**src/rtl/decode_stage.sv**
```systemverilog
// decode_stage: registered ID/EX decode/control stage with a valid/ready
// handshake on both sides, a load-use interlock, a flush input and a sticky
// HALTED state that only reset leaves.
// Build option: define DECODE_LOAD_USE_INTERLOCK_EN to include the load-use
// interlock (shadow load tracker plus hazard detection). Without it the stage
// never stalls for register dependences.
module decode_stage #(
    parameter int XLEN    = 32,
    parameter int PC_W    = 32,
    parameter int PC_STEP = 1
) (
    input  logic            clk,
    input  logic            rst_n,
    input  logic            flush,
    input  logic            in_valid,
    output logic            in_ready,
    input  logic [31:0]     in_instr,
    input  logic [PC_W-1:0] in_pc,
    output logic            out_valid,
    input  logic            out_ready,
    output logic [XLEN-1:0] out_imm,
    output logic [4:0]      out_rs1,
    output logic [4:0]      out_rs2,
    output logic [4:0]      out_rd,
    output logic [4:0]      out_alu_op,
    output logic            out_alu_src_imm,
    output logic            out_reg_wrenable,
    output logic            out_mem_wrenable,
    output logic            out_branch,
    output logic            out_jump,
    output logic            out_jalr,
    output logic            out_halt,
    output logic [1:0]      out_wb_sel,
    output logic [PC_W-1:0] out_link_pc,
    output logic            halted
);

    localparam logic [6:0] OP_LOAD   = 7'b0000011;
    localparam logic [6:0] OP_STORE  = 7'b0100011;
    localparam logic [6:0] OP_ITYPE  = 7'b0010011;
    localparam logic [6:0] OP_RTYPE  = 7'b0110011;
    localparam logic [6:0] OP_BRANCH = 7'b1100011;
    localparam logic [6:0] OP_JAL    = 7'b1101111;
    localparam logic [6:0] OP_JALR   = 7'b1100111;
    localparam logic [6:0] OP_HALT   = 7'b1111111;

    typedef enum logic [0:0] {
        ST_RUN    = 1'b0,
        ST_HALTED = 1'b1
    } state_t;

    state_t r_state;
    logic   r_halted;

    // ID/EX output register
    logic            r_valid;
    logic [XLEN-1:0] r_imm;
    logic [4:0]      r_rs1, r_rs2, r_rd, r_alu_op;
    logic            r_alu_src_imm, r_reg_we, r_mem_we, r_branch, r_jump, r_jalr, r_halt;
    logic [1:0]      r_wb_sel;
    logic [PC_W-1:0] r_link_pc;

    // instruction fields and decode results
    logic [6:0]      w_opcode;
    logic [2:0]      w_funct3;
    logic [4:0]      w_rs1, w_rs2, w_rd;
    logic [XLEN-1:0] w_imm_i, w_imm_s, w_imm_b, w_imm_j;
    logic [XLEN-1:0] w_imm;
    logic [4:0]      w_alu_op;
    logic            w_alu_src_imm, w_reg_we_raw, w_reg_we, w_mem_we;
    logic            w_branch, w_jump, w_jalr, w_halt;
    logic [1:0]      w_wb_sel;
    logic [PC_W-1:0] w_link_pc;
    logic            w_hazard, w_accept, w_xfer;

    assign w_opcode = in_instr[6:0];
    assign w_funct3 = in_instr[14:12];
    assign w_rs1    = in_instr[19:15];
    assign w_rs2    = in_instr[24:20];
    assign w_rd     = in_instr[11:7];

    assign w_imm_i = {{(XLEN-11){in_instr[31]}}, in_instr[30:20]};
    assign w_imm_s = {{(XLEN-11){in_instr[31]}}, in_instr[30:25], in_instr[11:7]};
    assign w_imm_b = {{(XLEN-12){in_instr[31]}}, in_instr[7], in_instr[30:25], in_instr[11:8], 1'b0};
    assign w_imm_j = {{(XLEN-20){in_instr[31]}}, in_instr[19:12], in_instr[20], in_instr[30:21], 1'b0};

    assign w_link_pc = in_pc + PC_W'(PC_STEP);

    // opcode decode into control flags and the selected immediate
    always_comb begin
        w_imm         = {XLEN{1'b0}};
        w_alu_op      = 5'd0;
        w_alu_src_imm = 1'b0;
        w_reg_we_raw  = 1'b0;
        w_mem_we      = 1'b0;
        w_branch      = 1'b0;
        w_jump        = 1'b0;
        w_jalr        = 1'b0;
        w_halt        = 1'b0;
        w_wb_sel      = 2'd0;
        case (w_opcode)
            OP_LOAD: begin
                w_imm         = w_imm_i;
                w_alu_src_imm = 1'b1;
                w_reg_we_raw  = 1'b1;
                w_wb_sel      = 2'd1;
            end
            OP_STORE: begin
                w_imm         = w_imm_s;
                w_alu_src_imm = 1'b1;
                w_mem_we      = 1'b1;
            end
            OP_ITYPE: begin
                w_imm         = w_imm_i;
                w_alu_src_imm = 1'b1;
                w_reg_we_raw  = 1'b1;
                w_alu_op      = {2'b00, w_funct3};
            end
            OP_RTYPE: begin
                w_reg_we_raw  = 1'b1;
                w_alu_op      = {in_instr[30], in_instr[25], w_funct3};
            end
            OP_BRANCH: begin
                w_imm         = w_imm_b;
                w_branch      = 1'b1;
                w_alu_op      = 5'b10000;
            end
            OP_JAL: begin
                w_imm         = w_imm_j;
                w_jump        = 1'b1;
                w_reg_we_raw  = 1'b1;
                w_wb_sel      = 2'd2;
            end
            OP_JALR: begin
                w_imm         = w_imm_i;
                w_jalr        = 1'b1;
                w_alu_src_imm = 1'b1;
                w_reg_we_raw  = 1'b1;
                w_wb_sel      = 2'd2;
            end
            OP_HALT: begin
                w_halt        = 1'b1;
            end
            default: begin
                // unknown opcodes travel down the pipe as a NOP
                w_halt        = 1'b0;
            end
        endcase
    end

    // writes to x0 are architecturally discarded, so never request them
    assign w_reg_we = w_reg_we_raw & (w_rd != 5'd0);

`ifdef DECODE_LOAD_USE_INTERLOCK_EN
    logic       r_sh_valid;
    logic [4:0] r_sh_rd;
    logic       w_uses_rs1, w_uses_rs2, w_held_ld, w_sh_live;
    logic       w_hit_held, w_hit_sh;

    assign w_uses_rs1 = (w_opcode != OP_JAL);
    assign w_uses_rs2 = (w_opcode == OP_RTYPE) | (w_opcode == OP_STORE) | (w_opcode == OP_BRANCH);
    // a load with rd != 0 is the only thing that writes both wb_sel=1 and reg_we
    assign w_held_ld  = r_valid & (r_wb_sel == 2'd1) & r_reg_we;
    // the shadow stops mattering in the cycle downstream moves on
    assign w_sh_live  = r_sh_valid & ~out_ready;
    assign w_hit_held = w_held_ld & ((w_uses_rs1 & (w_rs1 == r_rd)) | (w_uses_rs2 & (w_rs2 == r_rd)));
    assign w_hit_sh   = w_sh_live & ((w_uses_rs1 & (w_rs1 == r_sh_rd)) | (w_uses_rs2 & (w_rs2 == r_sh_rd)));
    assign w_hazard   = w_hit_held | w_hit_sh;

    // track a load that has left this stage but may still be stalled downstream
    always_ff @(posedge clk) begin
        if (!rst_n) begin
            r_sh_valid <= 1'b0;
            r_sh_rd    <= 5'd0;
        end else if (flush) begin
            r_sh_valid <= 1'b0;
        end else if (w_xfer && w_held_ld) begin
            r_sh_valid <= 1'b1;
            r_sh_rd    <= r_rd;
        end else if (out_ready) begin
            r_sh_valid <= 1'b0;
        end
    end
`else
    assign w_hazard = 1'b0;
`endif

    assign in_ready = (r_state == ST_RUN) & ~flush & ~w_hazard & (~r_valid | out_ready);
    assign w_accept = in_valid & in_ready;
    assign w_xfer   = r_valid & out_ready;

    // ID/EX output register: flush kills, accept loads, transfer leaves a bubble
    always_ff @(posedge clk) begin
        if (!rst_n) begin
            r_valid       <= 1'b0;
            r_imm         <= {XLEN{1'b0}};
            r_rs1         <= 5'd0;
            r_rs2         <= 5'd0;
            r_rd          <= 5'd0;
            r_alu_op      <= 5'd0;
            r_alu_src_imm <= 1'b0;
            r_reg_we      <= 1'b0;
            r_mem_we      <= 1'b0;
            r_branch      <= 1'b0;
            r_jump        <= 1'b0;
            r_jalr        <= 1'b0;
            r_halt        <= 1'b0;
            r_wb_sel      <= 2'd0;
            r_link_pc     <= {PC_W{1'b0}};
        end else if (flush) begin
            r_valid       <= 1'b0;
        end else if (w_accept) begin
            r_valid       <= 1'b1;
            r_imm         <= w_imm;
            r_rs1         <= w_rs1;
            r_rs2         <= w_rs2;
            r_rd          <= w_rd;
            r_alu_op      <= w_alu_op;
            r_alu_src_imm <= w_alu_src_imm;
            r_reg_we      <= w_reg_we;
            r_mem_we      <= w_mem_we;
            r_branch      <= w_branch;
            r_jump        <= w_jump;
            r_jalr        <= w_jalr;
            r_halt        <= w_halt;
            r_wb_sel      <= w_wb_sel;
            r_link_pc     <= w_link_pc;
        end else if (w_xfer) begin
            r_valid       <= 1'b0;
        end
    end

    // run/halted state machine; HALTED is sticky until reset
    always_ff @(posedge clk) begin
        if (!rst_n) begin
            r_state  <= ST_RUN;
            r_halted <= 1'b0;
        end else begin
            case (r_state)
                ST_RUN: begin
                    if (w_xfer && r_halt) begin
                        r_state  <= ST_HALTED;
                        r_halted <= 1'b1;
                    end else begin
                        r_state  <= ST_RUN;
                        r_halted <= 1'b0;
                    end
                end
                ST_HALTED: begin
                    r_state  <= ST_HALTED;
                    r_halted <= 1'b1;
                end
                default: begin
                    r_state  <= ST_RUN;
                    r_halted <= 1'b0;
                end
            endcase
        end
    end

    assign out_valid        = r_valid;
    assign out_imm          = r_imm;
    assign out_rs1          = r_rs1;
    assign out_rs2          = r_rs2;
    assign out_rd           = r_rd;
    assign out_alu_op       = r_alu_op;
    assign out_alu_src_imm  = r_alu_src_imm;
    assign out_reg_wrenable = r_reg_we;
    assign out_mem_wrenable = r_mem_we;
    assign out_branch       = r_branch;
    assign out_jump         = r_jump;
    assign out_jalr         = r_jalr;
    assign out_halt         = r_halt;
    assign out_wb_sel       = r_wb_sel;
    assign out_link_pc      = r_link_pc;
    assign halted           = r_halted;

endmodule
```
**config.mk**
```make
export PLATFORM = ihp-sg13g2
export DESIGN_NAME = decode_stage
export DESIGN_NICKNAME = d
export VERILOG_FILES = /design/src/rtl/decode_stage.sv
export SDC_FILE = /design/constraint.sdc
export NUM_CORES = 1
export LEC_CHECK = 0
export ABC_AREA = 1
export ABC_CLOCK_PERIOD_IN_PS = 2400
export BUFFER_PORTS_ARGS = -buffer_cell sg13g2_buf_2
export CAP_MARGIN = 15
export CORE_ASPECT_RATIO = 0.8
export CORE_MARGIN = 20
export CORE_UTILIZATION = 51
export DETAILED_ROUTE_END_ITERATION = 8
export GPL_ROUTABILITY_DRIVEN = 0
export PLACE_DENSITY_LB_ADDON = 0.08
export SLEW_MARGIN = 15
export SYNTH_ARGS = -nofsm -noshare
export SYNTH_HDL_FRONTEND = slang
export SYNTH_SLANG_ARGS = --single-unit
```
**constraint.sdc**
```tcl
create_clock -name clk -period 2.4 [get_ports clk]
set_clock_uncertainty 0.15 [all_clocks]
set_input_delay 0.48 -clock clk [delete_from_list [all_inputs] [get_ports clk]]
set_output_delay 0.48 -clock clk [all_outputs]
set_load 0.03 [all_outputs]
```
==> results.env, run 1 <==
POWER.DENSITY_CELL_AREA_nW_PER_UM2=311
SYNTH_SEQUENTIAL_AREA_RATIO=0.537
SYNTH_TOP_CELLS_BY_AREA='sg13g2_dfrbpq_1 (54%), sg13g2_a21oi_1 (11%), sg13g2_o21ai_1 (6.4%)'
SYNTHMUXAREASHARE=0
POWER.IR.VDD_WORST_V=0.00686
CTS_MADE_BUFFERS=17
NON_FILLER_INSTANCE_COUNT_AFTER_LAYOUT=780
DPL.CELL_COUNT=751
TOTAL_DIE_AREA_UM2=26500
TIMING.CRITICAL_PATH.SLOWEST_CELL_DELAY_NS=0.30
START_UTIL=0.529
NETLIST-CELL-TYPE-COUNT=24
NUM_ROWS=28
CHIPWIDTH_UM=177
TAP_CELL_COUNT=0
INITIALDRTVIOLATIONCOUNT=170
MAX-SLEW-MARGIN-REL=0.820
GRT_PASS1_VIAS=4282
DR_WL_METAL3_MM=8.31
CRIT_PATH_TOP_DELAY_CELL='sg13g2_nor3_1'
SYNTH_SIMPLE_GATE_AREA_FRAC=0.161
REPORT.FINAL.SETUP_VIOL=0
YOSYSTOPAREACELLSHARE=0.537
PORT-BUFFER-COUNT=164
FINALWORSTPATHREQUIREDPERIOD_NS=1.97
IOPINCOUNT=165
POST_ROUTE_CELLS_DRIVE_ABOVE_1_SHARE=0.249
TYPE_OF_ELEMENT_LAUNCHING_THE_CRITICAL_PATH='input port'
CTS_TREE='done'
FINAL_HOLD_VIOL_COUNT=0
ROUTE.DETAILED.WL_PER_INST_UM=24.0
METAL2_LENGTH_MM=9.92
CTS-RESIZED-GATES=0
CAP_VIOL_MAX_COUNT=0
ROUTED-WL-METAL4_UM=504
CLOCK_LATENCY_NS=0.33
DRV_FANOUT=1
PLACE_HPWL_MM=15.7
GLOBALROUTETOTALUTIL=0.0951
CTSLONGESTPATHBUFFERS=2
MAIN_COMBINATIONAL_CELL_FAMILY_BY_AREA_AFTER_SYNTHESIS='compound AO/OA/AOI/OAI gates'
MAX_FANOUT_ON_CRITICAL_PATH=5
FIN_CRIT_SH=0.819
SYNTH_COMPOUND_AREA_FRAC=0.185
SYNTH.FF_LATCH_COUNT=84
CTS_SINKS=84
GRT_SETUP_UNREPAIRED='false'
FINISH.UTILIZATION=0.709
GRT_PASS1_WL_MM=28.2
WORST_SETUP_HOLD_PATH_CLK_SLEW_NS=0.03
TIMING.CRITICAL_PATH.MODE_CELL='sg13g2_nand4_1'
COMBINED_AREA_OF_ALL_SYNTHESIZED_CELLS_UM2=7660
COREAREA_UM2=14500
CLOCK.FMAX_MHz=509
TNS_NS=0
ANTENNA_FOUND_INITIAL=0
FAILED_CHECKS='max-fanout violations'
SYNTH_WARNINGS=1
MAXIMUM_NUMBER_OF_PINS_ON_ONE_NET_BEFORE_GLOBAL_ROUTE_REPAIR=17
NUMBER_OF_BUFFERS_ADDED_TO_FIX_HOLD_VIOLATIONS_AFTER_CTS=0
SYNTH-XOR-AREA-SHARE=0.0379
CTS_MAX_LEVEL=4
DRCVIOLATIONCOUNT=0
ROUTED-VIA-COUNT=4072
CRITPATHKIND='input port to flop'
SYNTH_CELLS=498
CP_CELL_SEQUENCE='buf_2 > nand2_2 > nor3_2 > nand4_1 > buf_1 > nor3_2 > nand4_1 > nor3_1 > nand4_1 > nand2_1 > a21oi_2'
REPORT.FINAL.SLEW_VIOL_COUNT=0
DRT_WL_TOTAL_MM=18.7
SYNTH_TOP_AREA_CELL='sg13g2_dfrbpq_1'
DIE_HEIGHT_UM=150
WHS_NS=0.131
DRTPASS1ITERATIONS=4
VIAS_PER_CELL=5.22
CLOCKROOTBUFFER='sg13g2_buf_4'
GR-TOTAL-OVERFLOW=0
NETS=839
WORSTPATHREQUIRED_NS=2.46
WORST_PATH_ARRIVAL_TIME_NS=2.03
LEAKAGEPOWER_nW=310
OUTCOME='complete, but fails checks'
ANTENNA_LEFT=0
ANTENNA_CELLS_INSERTED=0
AREA_OVERHEAD_VS_SYNTH_PCT=34.1
POSTCTSSETUPREPAIRBUFS=0
SYN-MEAN-INSTANCE-AREA_UM2=15.4
WORST_HOLD_PATH_TYPE='input port to flop'
TIGHTESTPINTRANSITION_NS=0.451
WORSTSETUPENDPOINTTYPE='flop'
[flip-flops by register name, indices dropped and copies added, names as in the netlist, 2 cells and up]
| name | flops |
|---|---|
| out_imm | 21 |
| out_rd | 5 |
| out_wb_sel | 2 |
| out_rs1 | 5 |
| out_alu_op | 5 |
| out_link_pc | 32 |
| out_rs2 | 5 |
[per-stage QoR]
stage / worst slack [ns] / total power [mW] / area (µm²)
6_report: 0.433 / 3.19 / 10300
2_1_floorplan: 0.472 / 2.18 / 8260
3_3_place_gp: 0.232 / 2.32 / 9810
5_1_grt: 0.300 / 3.29 / 10300
4_1_cts: 0.475 / 3.21 / 10300
3_5_place_dp: 0.126 / 2.32 / 9810
[area by class of cell]
class | instances | area [µm²]
Clock inverter | 12 | 65.3
Clock buffer | 17 | 392
Inverter | 56 | 305
Multi-Input combinational cell | 318 | 2940
Fill cell | 758 | 4210
Sequential cell | 84 | 4120
Tie cell | 84 | 610
Timing Repair Buffer | 209 | 1840
[cell families after synthesis]
| logic type | Yosys count |
|---|---|
| buf+inv | 95 |
| compound gates | 153 |
| other cells | 1 |
| flops | 84 |
| simple gates | 145 |
| xor+xnor | 20 |
[where the power goes]
group | internal (mW) | switching, mW
registers | 1.97 | 0.0209
clock network | 0.517 | 0.372
logic | 0.110 | 0.203
[cell usage in the layout (no fill, tap or decap), types with 11 or more instances in the layout]
cell type / Yosys / final
sg13g2_nand2_1: 53 / 53
sg13g2_buf_8: 0 / 17
sg13g2_buf_2: 0 / 169
sg13g2_o21ai_1: 54 / 54
sg13g2_inv_1: 56 / 68
sg13g2_nand3_1: 18 / 18
sg13g2_a21oi_1: 89 / 89
sg13g2_tiehi: 1 / 84
sg13g2_xnor2_1: 16 / 16
sg13g2_nor2_1: 26 / 26
sg13g2_nand2b_1: 11 / 11
sg13g2_dfrbpq_1: 84 / 84
sg13g2_buf_1: 38 / 39
[path summary, 6_finish.rpt]
path              slack (ns)               to        from  depth (start not counted)
setup / recovery        0.43  out_link_pc[30]    in_pc[0]                         11
hold / removal          0.13        out_valid       flush                          2
setup reg to reg        0.74      out_imm[12]   out_valid                         11
hold reg to reg         0.14       out_rs1[3]  out_rs1[3]                          2
[worst max-delay path, delay by kind of cell]
kind	cells	cell delay, ns
AOI/OAI and AO/OA	1	0.05
buffers and inverters	2	0.22
and+or+nand+nor	8	1.26
[cell usage after synthesis (all sizes together)]
| library cell | instances |
|---|---|
| nand2b | 11 |
| a21oi | 90 |
| nand2 | 54 |
| dfrbpq | 84 |
| xnor2 | 16 |
| nor2 | 26 |
| nand3 | 18 |
| nor2b | 8 |
| inv | 56 |
| a22oi | 8 |
| o21ai | 54 |
| a221oi | 1 |
| tiehi | 1 |
| nand4 | 9 |
| buf | 39 |
| nor3 | 14 |
| xor2 | 4 |
| and2 | 1 |
| nand3b | 1 |
| nor4 | 3 |
[metal layers]
metal	vias to the layer above	share of wire	global-route usage
Metal5	-	0	0
Metal4	0	0.027	0.00211
Metal3	77	0.44	0.156
Metal2	1806	0.53	0.232
Metal1	2189	-	-
(Power assumes the default switching activity.)
==> run 2: changes to the inputs <==
--- a/config.mk
+++ b/config.mk
@@ -6,7 +6,7 @@
 export NUM_CORES = 1
 export LEC_CHECK = 0
 export ABC_AREA = 1
-export ABC_CLOCK_PERIOD_IN_PS = 2400
+export ABC_CLOCK_PERIOD_IN_PS = 1900
 export BUFFER_PORTS_ARGS = -buffer_cell sg13g2_buf_2
 export CAP_MARGIN = 15
 export CORE_ASPECT_RATIO = 0.8
==> constraint.sdc (replaced) <==
create_clock -name clk -period 1.9 [get_ports clk]
set_clock_uncertainty 0.15 [all_clocks]
set_input_delay 0.38 -clock clk [delete_from_list [all_inputs] [get_ports clk]]
set_output_delay 0.38 -clock clk [all_outputs]
set_load 0.03 [all_outputs]
==> results.env, run 2 (synthesis gave the netlist of run 1 again) <==
CLOCK_LATENCY_NS=0.33  # about the same
CRITPATHKIND='flop to flop'  # was input port to flop
GRT_PASS1_WL_MM=28.6  # was 28.2 mm
ANTENNA_CELLS_INSERTED=0  # unchanged
INITIALDRTVIOLATIONCOUNT=266  # was 170
FAILED_CHECKS='max-fanout violations'  # unchanged
FINALWORSTPATHREQUIREDPERIOD_NS=1.75
ROUTED-WL-METAL4_UM=484  # was 504 µm
GLOBALROUTETOTALUTIL=0.0973  # was 0.0951
AREA_OVERHEAD_VS_SYNTH_PCT=34.9  # was 34.1%
START_UTIL=0.529  # unchanged
GRT_PASS1_VIAS=4255  # was 4,282
CAP_VIOL_MAX_COUNT=0  # unchanged
CTS_MADE_BUFFERS=17  # unchanged
MAX_REG_FLOPS=32  # unchanged
LEAKAGEPOWER_nW=313  # was 310 nW
ROUTE.DETAILED.WL_PER_INST_UM=24.3  # was 24.0 µm
COREAREA_UM2=14500  # unchanged
DIE_HEIGHT_UM=150  # unchanged
FINAL_COMMON_CELL='sg13g2_buf_2'  # unchanged
CLOCKROOTBUFFER='sg13g2_buf_4'  # unchanged
DR_WL_METAL3_MM=8.37  # was 8.31 mm
MAX_FANOUT_ON_CRITICAL_PATH=8  # was 5
TIGHTESTPINTRANSITION_NS=0.424  # was 0.451 ns
ROUTED-VIA-COUNT=4110  # was 4,072
LAYOUT.AREA.SEQ_UM2=4120  # unchanged
POST_ROUTE_CELLS_DRIVE_ABOVE_1_SHARE=0.247  # was 0.249
IOPINCOUNT=165  # unchanged
WORSTSETUPENDPOINTTYPE='flop'  # unchanged
TOTAL_DIE_AREA_UM2=26500  # unchanged
WORST_PATH_ARRIVAL_TIME_NS=1.80  # was 2.03 ns
PLACE_HPWL_MM=16.0  # was 15.7 mm
POSTCTSSETUPREPAIRBUFS=0  # unchanged
REPORT.FINAL.SLEW_VIOL_COUNT=0  # unchanged
CTSLONGESTPATHBUFFERS=2  # unchanged
CTS_TREE='done'  # unchanged
NUMBER_OF_BUFFERS_ADDED_TO_FIX_HOLD_VIOLATIONS_AFTER_CTS=0  # unchanged
WORST_HOLD_PATH_TYPE='input port to flop'  # unchanged
OUTCOME='complete, but fails checks'  # unchanged
MAXIMUM_NUMBER_OF_PINS_ON_ONE_NET_BEFORE_GLOBAL_ROUTE_REPAIR=17  # unchanged
CTS_MAX_LEVEL=4  # unchanged
POWER.IR.VDD_WORST_V=0.00978  # was 0.00686 V
GRT_SETUP_UNREPAIRED='false'  # unchanged
TYPE_OF_ELEMENT_LAUNCHING_THE_CRITICAL_PATH='flop'  # was input port
POWER.DENSITY_CELL_AREA_nW_PER_UM2=392  # was 311 nW/µm²
WORSTPATHREQUIRED_NS=1.95  # was 2.46 ns
FINAL_HOLD_VIOL_COUNT=0  # unchanged
VIAS_PER_CELL=5.21  # was 5.22
NFILLCELLS=719  # was 758
MAX-SLEW-MARGIN-REL=0.831  # was 0.820
CP_CELL_SEQUENCE='nand2b_1 > inv_1 > nor3_1 > nand2_2 > inv_1 > buf_1 > buf_2 > buf_1 > o21ai_1 > a21oi_1'  # was buf_2 > nand2_2 > nor3_2 > nand4_1 > buf_1 > nor3_2 > nand4_1 > nor3_1 > nand4_1 > nand2_1 > a21oi_2
CPLARGESTDELAYFAMILY='buffers and inverters'  # was simple AND/OR/NAND/NOR gates
DRT_WL_TOTAL_MM=19.2  # was 18.7 mm
ANTENNA_FOUND_INITIAL=0  # unchanged
TAP_CELL_COUNT=0  # unchanged
REPORT.FINAL.SETUP_VIOL=0  # unchanged
TIMING.CRITICAL_PATH.BUF_INV=5  # was 2
DRTPASS1ITERATIONS=4  # unchanged
CRIT_PATH_TOP_DELAY_CELL='sg13g2_buf_1'  # was sg13g2_nor3_1
METAL2_LENGTH_MM=10.3  # was 9.92 mm
MULTIINPUTGATEAREA_UM2=2940  # about the same
ANTENNA_LEFT=0  # unchanged
DRV_FANOUT=1  # unchanged
NETS=848  # was 839
TNS_NS=0  # unchanged
PORT-BUFFER-COUNT=164  # unchanged
WORST_SETUP_HOLD_PATH_CLK_SLEW_NS=0.04  # was 0.03 ns
TIMING.CRITICAL_PATH.SLOWEST_CELL_DELAY_NS=0.21  # was 0.30 ns
FINAL_CELL_MIX='sg13g2_buf_2 (169), sg13g2_a21oi_1 (89), sg13g2_dfrbpq_1 (84), sg13g2_tiehi (84), sg13g2_inv_1 (68)'  # unchanged
CHIPWIDTH_UM=177  # unchanged
DRCVIOLATIONCOUNT=0  # unchanged
FIN_CRIT_SH=0.922
GR-TOTAL-OVERFLOW=0  # unchanged
NUM_ROWS=28  # unchanged
CLOCK.FMAX_MHz=571
FINISH.UTILIZATION=0.713  # was 0.709
CTS_SINKS=84  # unchanged
run 2: changes by cell type in the layout (fill, tap and decap cells not counted):
| cell | delta |
|---|---|
| sg13g2_buf_1 | +9 |
| sg13g2_buf_4 | +1 |
| sg13g2_buf_8 | -1 |
| sg13g2_nand2_1 | -1 |
| sg13g2_nand2_2 | +1 |
run 2: metal layers:
metal   up-vias  GRT usage  share of wire
Metal3       75      0.151           0.44
Metal5        -          0              0
Metal1     2202          -              -
Metal2     1833      0.250           0.54
Metal4        0   0.000879          0.025
run 2: area by class of cell:
type                    instances  area share
tie cells                      84      0.0590
flip-flops and latches         84       0.399
clock inverters                12     0.00633
multi-input cells             318       0.285
inverters                      56      0.0295
clock buffers                  17      0.0380
repair buffers                218       0.184
run 2: repair_timing:
item / CTS / global route
setup endpoints to repair: 0 / 6
endpoints found under the hold margin: 0 / 0
resized for setup: 0 / 1
run 2: final timing paths:
path                                  from              end  slack [ns]  cells past startpoint
worst max-delay path             out_valid  out_link_pc[16]        0.15                     10
worst min-delay path                 flush        out_valid        0.03                      2
worst max register to register   out_valid  out_link_pc[16]        0.15                     10
worst min register to register  out_rs1[0]       out_rs1[0]        0.14                      2
run 2: stage by stage:
stage	hold slack (ns)	setup slack (ns)	total power, mW	cells	instance area [µm²]
CTS	0.0185	0.0906	4.06	789	10300
detailed placement	0.128	-0.176	2.93	760	9860
global placement	0.124	-0.0589	2.92	759	9860
global route	0.00959	0.0282	4.16	789	10300
floorplan	0.206	0.0725	2.75	581	8260
finish	0.0298	0.148	4.04	789	10300
run 2: power breakdown:
group          internal (mW)  switching, mW  total, mW
combinational          0.138          0.259      0.397
clock                  0.654          0.480       1.13
sequential              2.49         0.0269       2.51
total                   3.28          0.766       4.04
==> run 3: changes to the inputs <==
--- a/config.mk
+++ b/config.mk
@@ -10,11 +10,11 @@
 export BUFFER_PORTS_ARGS = -buffer_cell sg13g2_buf_2
 export CAP_MARGIN = 15
 export CORE_ASPECT_RATIO = 0.8
-export CORE_MARGIN = 20
 export CORE_UTILIZATION = 51
 export DETAILED_ROUTE_END_ITERATION = 8
 export GPL_ROUTABILITY_DRIVEN = 0
 export PLACE_DENSITY_LB_ADDON = 0.08
+export SKIP_CTS_REPAIR_TIMING = 1
 export SLEW_MARGIN = 15
 export SYNTH_ARGS = -nofsm -noshare
 export SYNTH_HDL_FRONTEND = slang
==> results.env, run 3 (synthesis gave the netlist of run 1 again) <==
COREAREA_UM2=14400  # was 14,500 µm²
MAX_REG_FLOPS=32  # unchanged
MAXIMUM_NUMBER_OF_PINS_ON_ONE_NET_BEFORE_GLOBAL_ROUTE_REPAIR=17  # unchanged
DRCVIOLATIONCOUNT=0  # unchanged
POWER.SHARE.COMBINATIONAL=0.100  # was 0.098
NETS=846  # was 848
TOTAL_DIE_AREA_UM2=24900  # was 26,500 µm²
TYPE_OF_ELEMENT_LAUNCHING_THE_CRITICAL_PATH='input port'  # was flop
ROUTED-VIA-COUNT=4102  # was 4,110
DRTPASS1ITERATIONS=4  # unchanged
RR_WORST_DEPTH=9  # was 10
CRIT_PATH_TOP_DELAY_CELL='sg13g2_dlygate4sd3_1'  # was sg13g2_buf_1
FINAL_CELL_MIX='sg13g2_buf_2 (171), sg13g2_a21oi_1 (89), sg13g2_dfrbpq_1 (84), sg13g2_tiehi (84), sg13g2_inv_1 (68)'  # was sg13g2_buf_2 (169), sg13g2_a21oi_1 (89), sg13g2_dfrbpq_1 (84), sg13g2_tiehi (84), sg13g2_inv_1 (68)
TIGHTESTPINTRANSITION_NS=0.426  # was 0.424 ns
CHIPWIDTH_UM=172  # was 177 µm
SWITCHING_SHARE=0.188  # was 0.189
CRITPATHKIND='input port to flop'  # was flop to flop
WHS_NS=0.0680  # was 0.0298 ns
CLOCK_LATENCY_NS=0.33  # about the same
OUTCOME='complete, but fails checks'  # unchanged
REPORT.FINAL.SLEW_VIOL_COUNT=0  # unchanged
WORST_HOLD_PATH_TYPE='input port to flop'  # unchanged
RR_STARTPOINT='out_valid'  # unchanged
TIMING.CRITICAL_PATH.FROM='flush'  # was out_valid
R2R_END='out_imm[2]'  # was out_link_pc[16]
ANTENNA_LEFT=0  # unchanged
MAX-SLEW-MARGIN-REL=0.830  # was 0.831
START_UTIL=0.531  # was 0.529
DIE_HEIGHT_UM=145  # was 150 µm
ROUTE.DETAILED.WL_PER_INST_UM=23.6  # was 24.3 µm
POWER.DENSITY_CELL_AREA_nW_PER_UM2=389  # was 392 nW/µm²
POST_ROUTE_CELLS_DRIVE_ABOVE_1_SHARE=0.257  # was 0.247
TIMING.CRITICAL_PATH.TO='out_imm[2]'  # was out_link_pc[16]
GLOBALROUTETOTALUTIL=0.101  # was 0.0973
ANTENNA_FOUND_INITIAL=0  # unchanged
CTS_SINKS=84  # unchanged
POWER.CLOCK.FRACTION=0.279  # was 0.280
CTS_MAX_LEVEL=4  # unchanged
CP_CELL_SEQUENCE='dlygate4sd3_1 > buf_2 > nor3_1 > nand2_1 > buf_1 > buf_1 > buf_1 > nand2_1 > a21oi_1'  # was nand2b_1 > inv_1 > nor3_1 > nand2_2 > inv_1 > buf_1 > buf_2 > buf_1 > o21ai_1 > a21oi_1
DESIGN_POWER_TOTAL_mW=4.05  # was 4.04 mW
PLACE_HPWL_MM=15.4  # was 16.0 mm
POWER.IR.VDD_WORST_V=0.00629  # was 0.00978 V
P_SW_mW=0.762  # was 0.766 mW
POWER_REPORT.INTERNAL_TOTAL_mW=3.29  # was 3.28 mW
WORSTPATHREQUIRED_NS=1.96  # was 1.95 ns
GRT_SETUP_UNREPAIRED='false'  # unchanged
TAP_CELL_COUNT=0  # unchanged
CAP_VIOL_MAX_COUNT=0  # unchanged
GRT_PASS1_VIAS=4351  # was 4,255
CTS_MADE_BUFFERS=17  # unchanged
SETUP.REG_TO_REG.WORST_SLACK_NS=0.36  # was 0.15 ns
TIMING.CRITICAL_PATH.MODE_CELL='sg13g2_buf_1'
WORSTSETUPENDPOINTTYPE='flop'  # unchanged
IOPINCOUNT=165  # unchanged
CTS_TREE='done'  # unchanged
VIAS_PER_CELL=5.21  # about the same
FINAL_HOLD_VIOL_COUNT=0  # unchanged
FIN_CRIT_SH=0.935  # was 0.922
WORSTSETUPPATHDEPTH=9  # was 10
INITIALDRTVIOLATIONCOUNT=233  # was 266
DRV_FANOUT=1  # unchanged
NUM_ROWS=28  # unchanged
WORST_PATH_ARRIVAL_TIME_NS=1.84  # was 1.80 ns
GR-TOTAL-OVERFLOW=0  # unchanged
MAX_FANOUT_ON_CRITICAL_PATH=8  # unchanged
CTSLONGESTPATHBUFFERS=2  # unchanged
DRT_WL_TOTAL_MM=18.5  # was 19.2 mm
FINAL_COMMON_CELL='sg13g2_buf_2'  # unchanged
POWER.SHARE.SEQUENTIAL=0.621  # about the same
CLOCKROOTBUFFER='sg13g2_buf_4'  # unchanged
GRT_PASS1_WL_MM=28.8  # was 28.6 mm
CLOCK.FMAX_MHz=563  # was 571 MHz
TIMING.CRITICAL_PATH.SLOWEST_CELL_DELAY_NS=0.37  # was 0.21 ns
ANTENNA_CELLS_INSERTED=0  # unchanged
CPLARGESTDELAYFAMILY='buffers and inverters'  # unchanged
AREA_OVERHEAD_VS_SYNTH_PCT=35.9  # was 34.9%
REPORT.FINAL.SETUP_VIOL=0  # unchanged
FINALWORSTPATHREQUIREDPERIOD_NS=1.78  # was 1.75 ns
LEAKAGEPOWER_nW=306  # was 313 nW
FAILED_CHECKS='max-fanout violations'  # unchanged
PORT-BUFFER-COUNT=164  # unchanged
TIMING.CRITICAL_PATH.BUF_INV=5  # unchanged
WORST_SETUP_HOLD_PATH_CLK_SLEW_NS=0.03  # was 0.04 ns
-- run 3: changes by cell type in the layout (fill, tap and decap cells not counted), sizes merged --
cell         before  now
buf             235  232
dlygate4sd3       0    1
-- run 3: power by group through the flow --
stage | clock network (mW) | logic (mW) | registers, mW
2_1_floorplan | 0 | 0.144 | 2.61
3_3_place_gp | 0 | 0.393 | 2.54
3_5_place_dp | 0 | 0.400 | 2.54
4_1_cts | 1.16 | 0.402 | 2.51
5_1_grt | 1.24 | 0.444 | 2.52
6_report | 1.13 | 0.405 | 2.51
-- run 3: worst min path at each step --
stage,cells past startpoint,startpoint,slack [ns],end
5_1_grt,3,in_instr[26],0.04,out_imm[6]
2_1_floorplan,2,out_rd[2],0.21,out_rd[2]
4_1_cts,2,flush,0.004,out_valid
6_report,2,in_pc[0],0.07,out_link_pc[0]
3_5_place_dp,2,out_rs1[4],0.13,out_rs1[4]
3_3_place_gp,2,out_rs1[4],0.12,out_rs1[4]
-- run 3: final cells by class --
class                   count  area (µm²)
clock inverters            12        65.3
repair buffers            216        1980
tie cells                  84         610
flip-flops and latches     84        4120
clock buffers              17         392
multi-input cells         318        2940
fillers                   722        4020
inverters                  56         305
-- run 3: through the flow --
step,setup TNS (ns),utilization,setup WS [ns],std cells,instance area (µm²)
floorplan,0,-,0.0725,581,8260
global placement,0,0.689,0.0275,757,9940
detailed placement,-0.373,0.689,-0.0854,757,9940
CTS,0,0.720,0.263,786,10400
global route,0,0.721,0.0198,787,10400
finish,0,0.721,0.123,787,10400
-- run 3: routing by layer --
metal	vias up	GRT usage	routed length, µm
Metal5	-	0	0
Metal4	0	0	376
Metal2	1836	0.249	9860
Metal1	2191	-	-
Metal3	75	0.163	8310
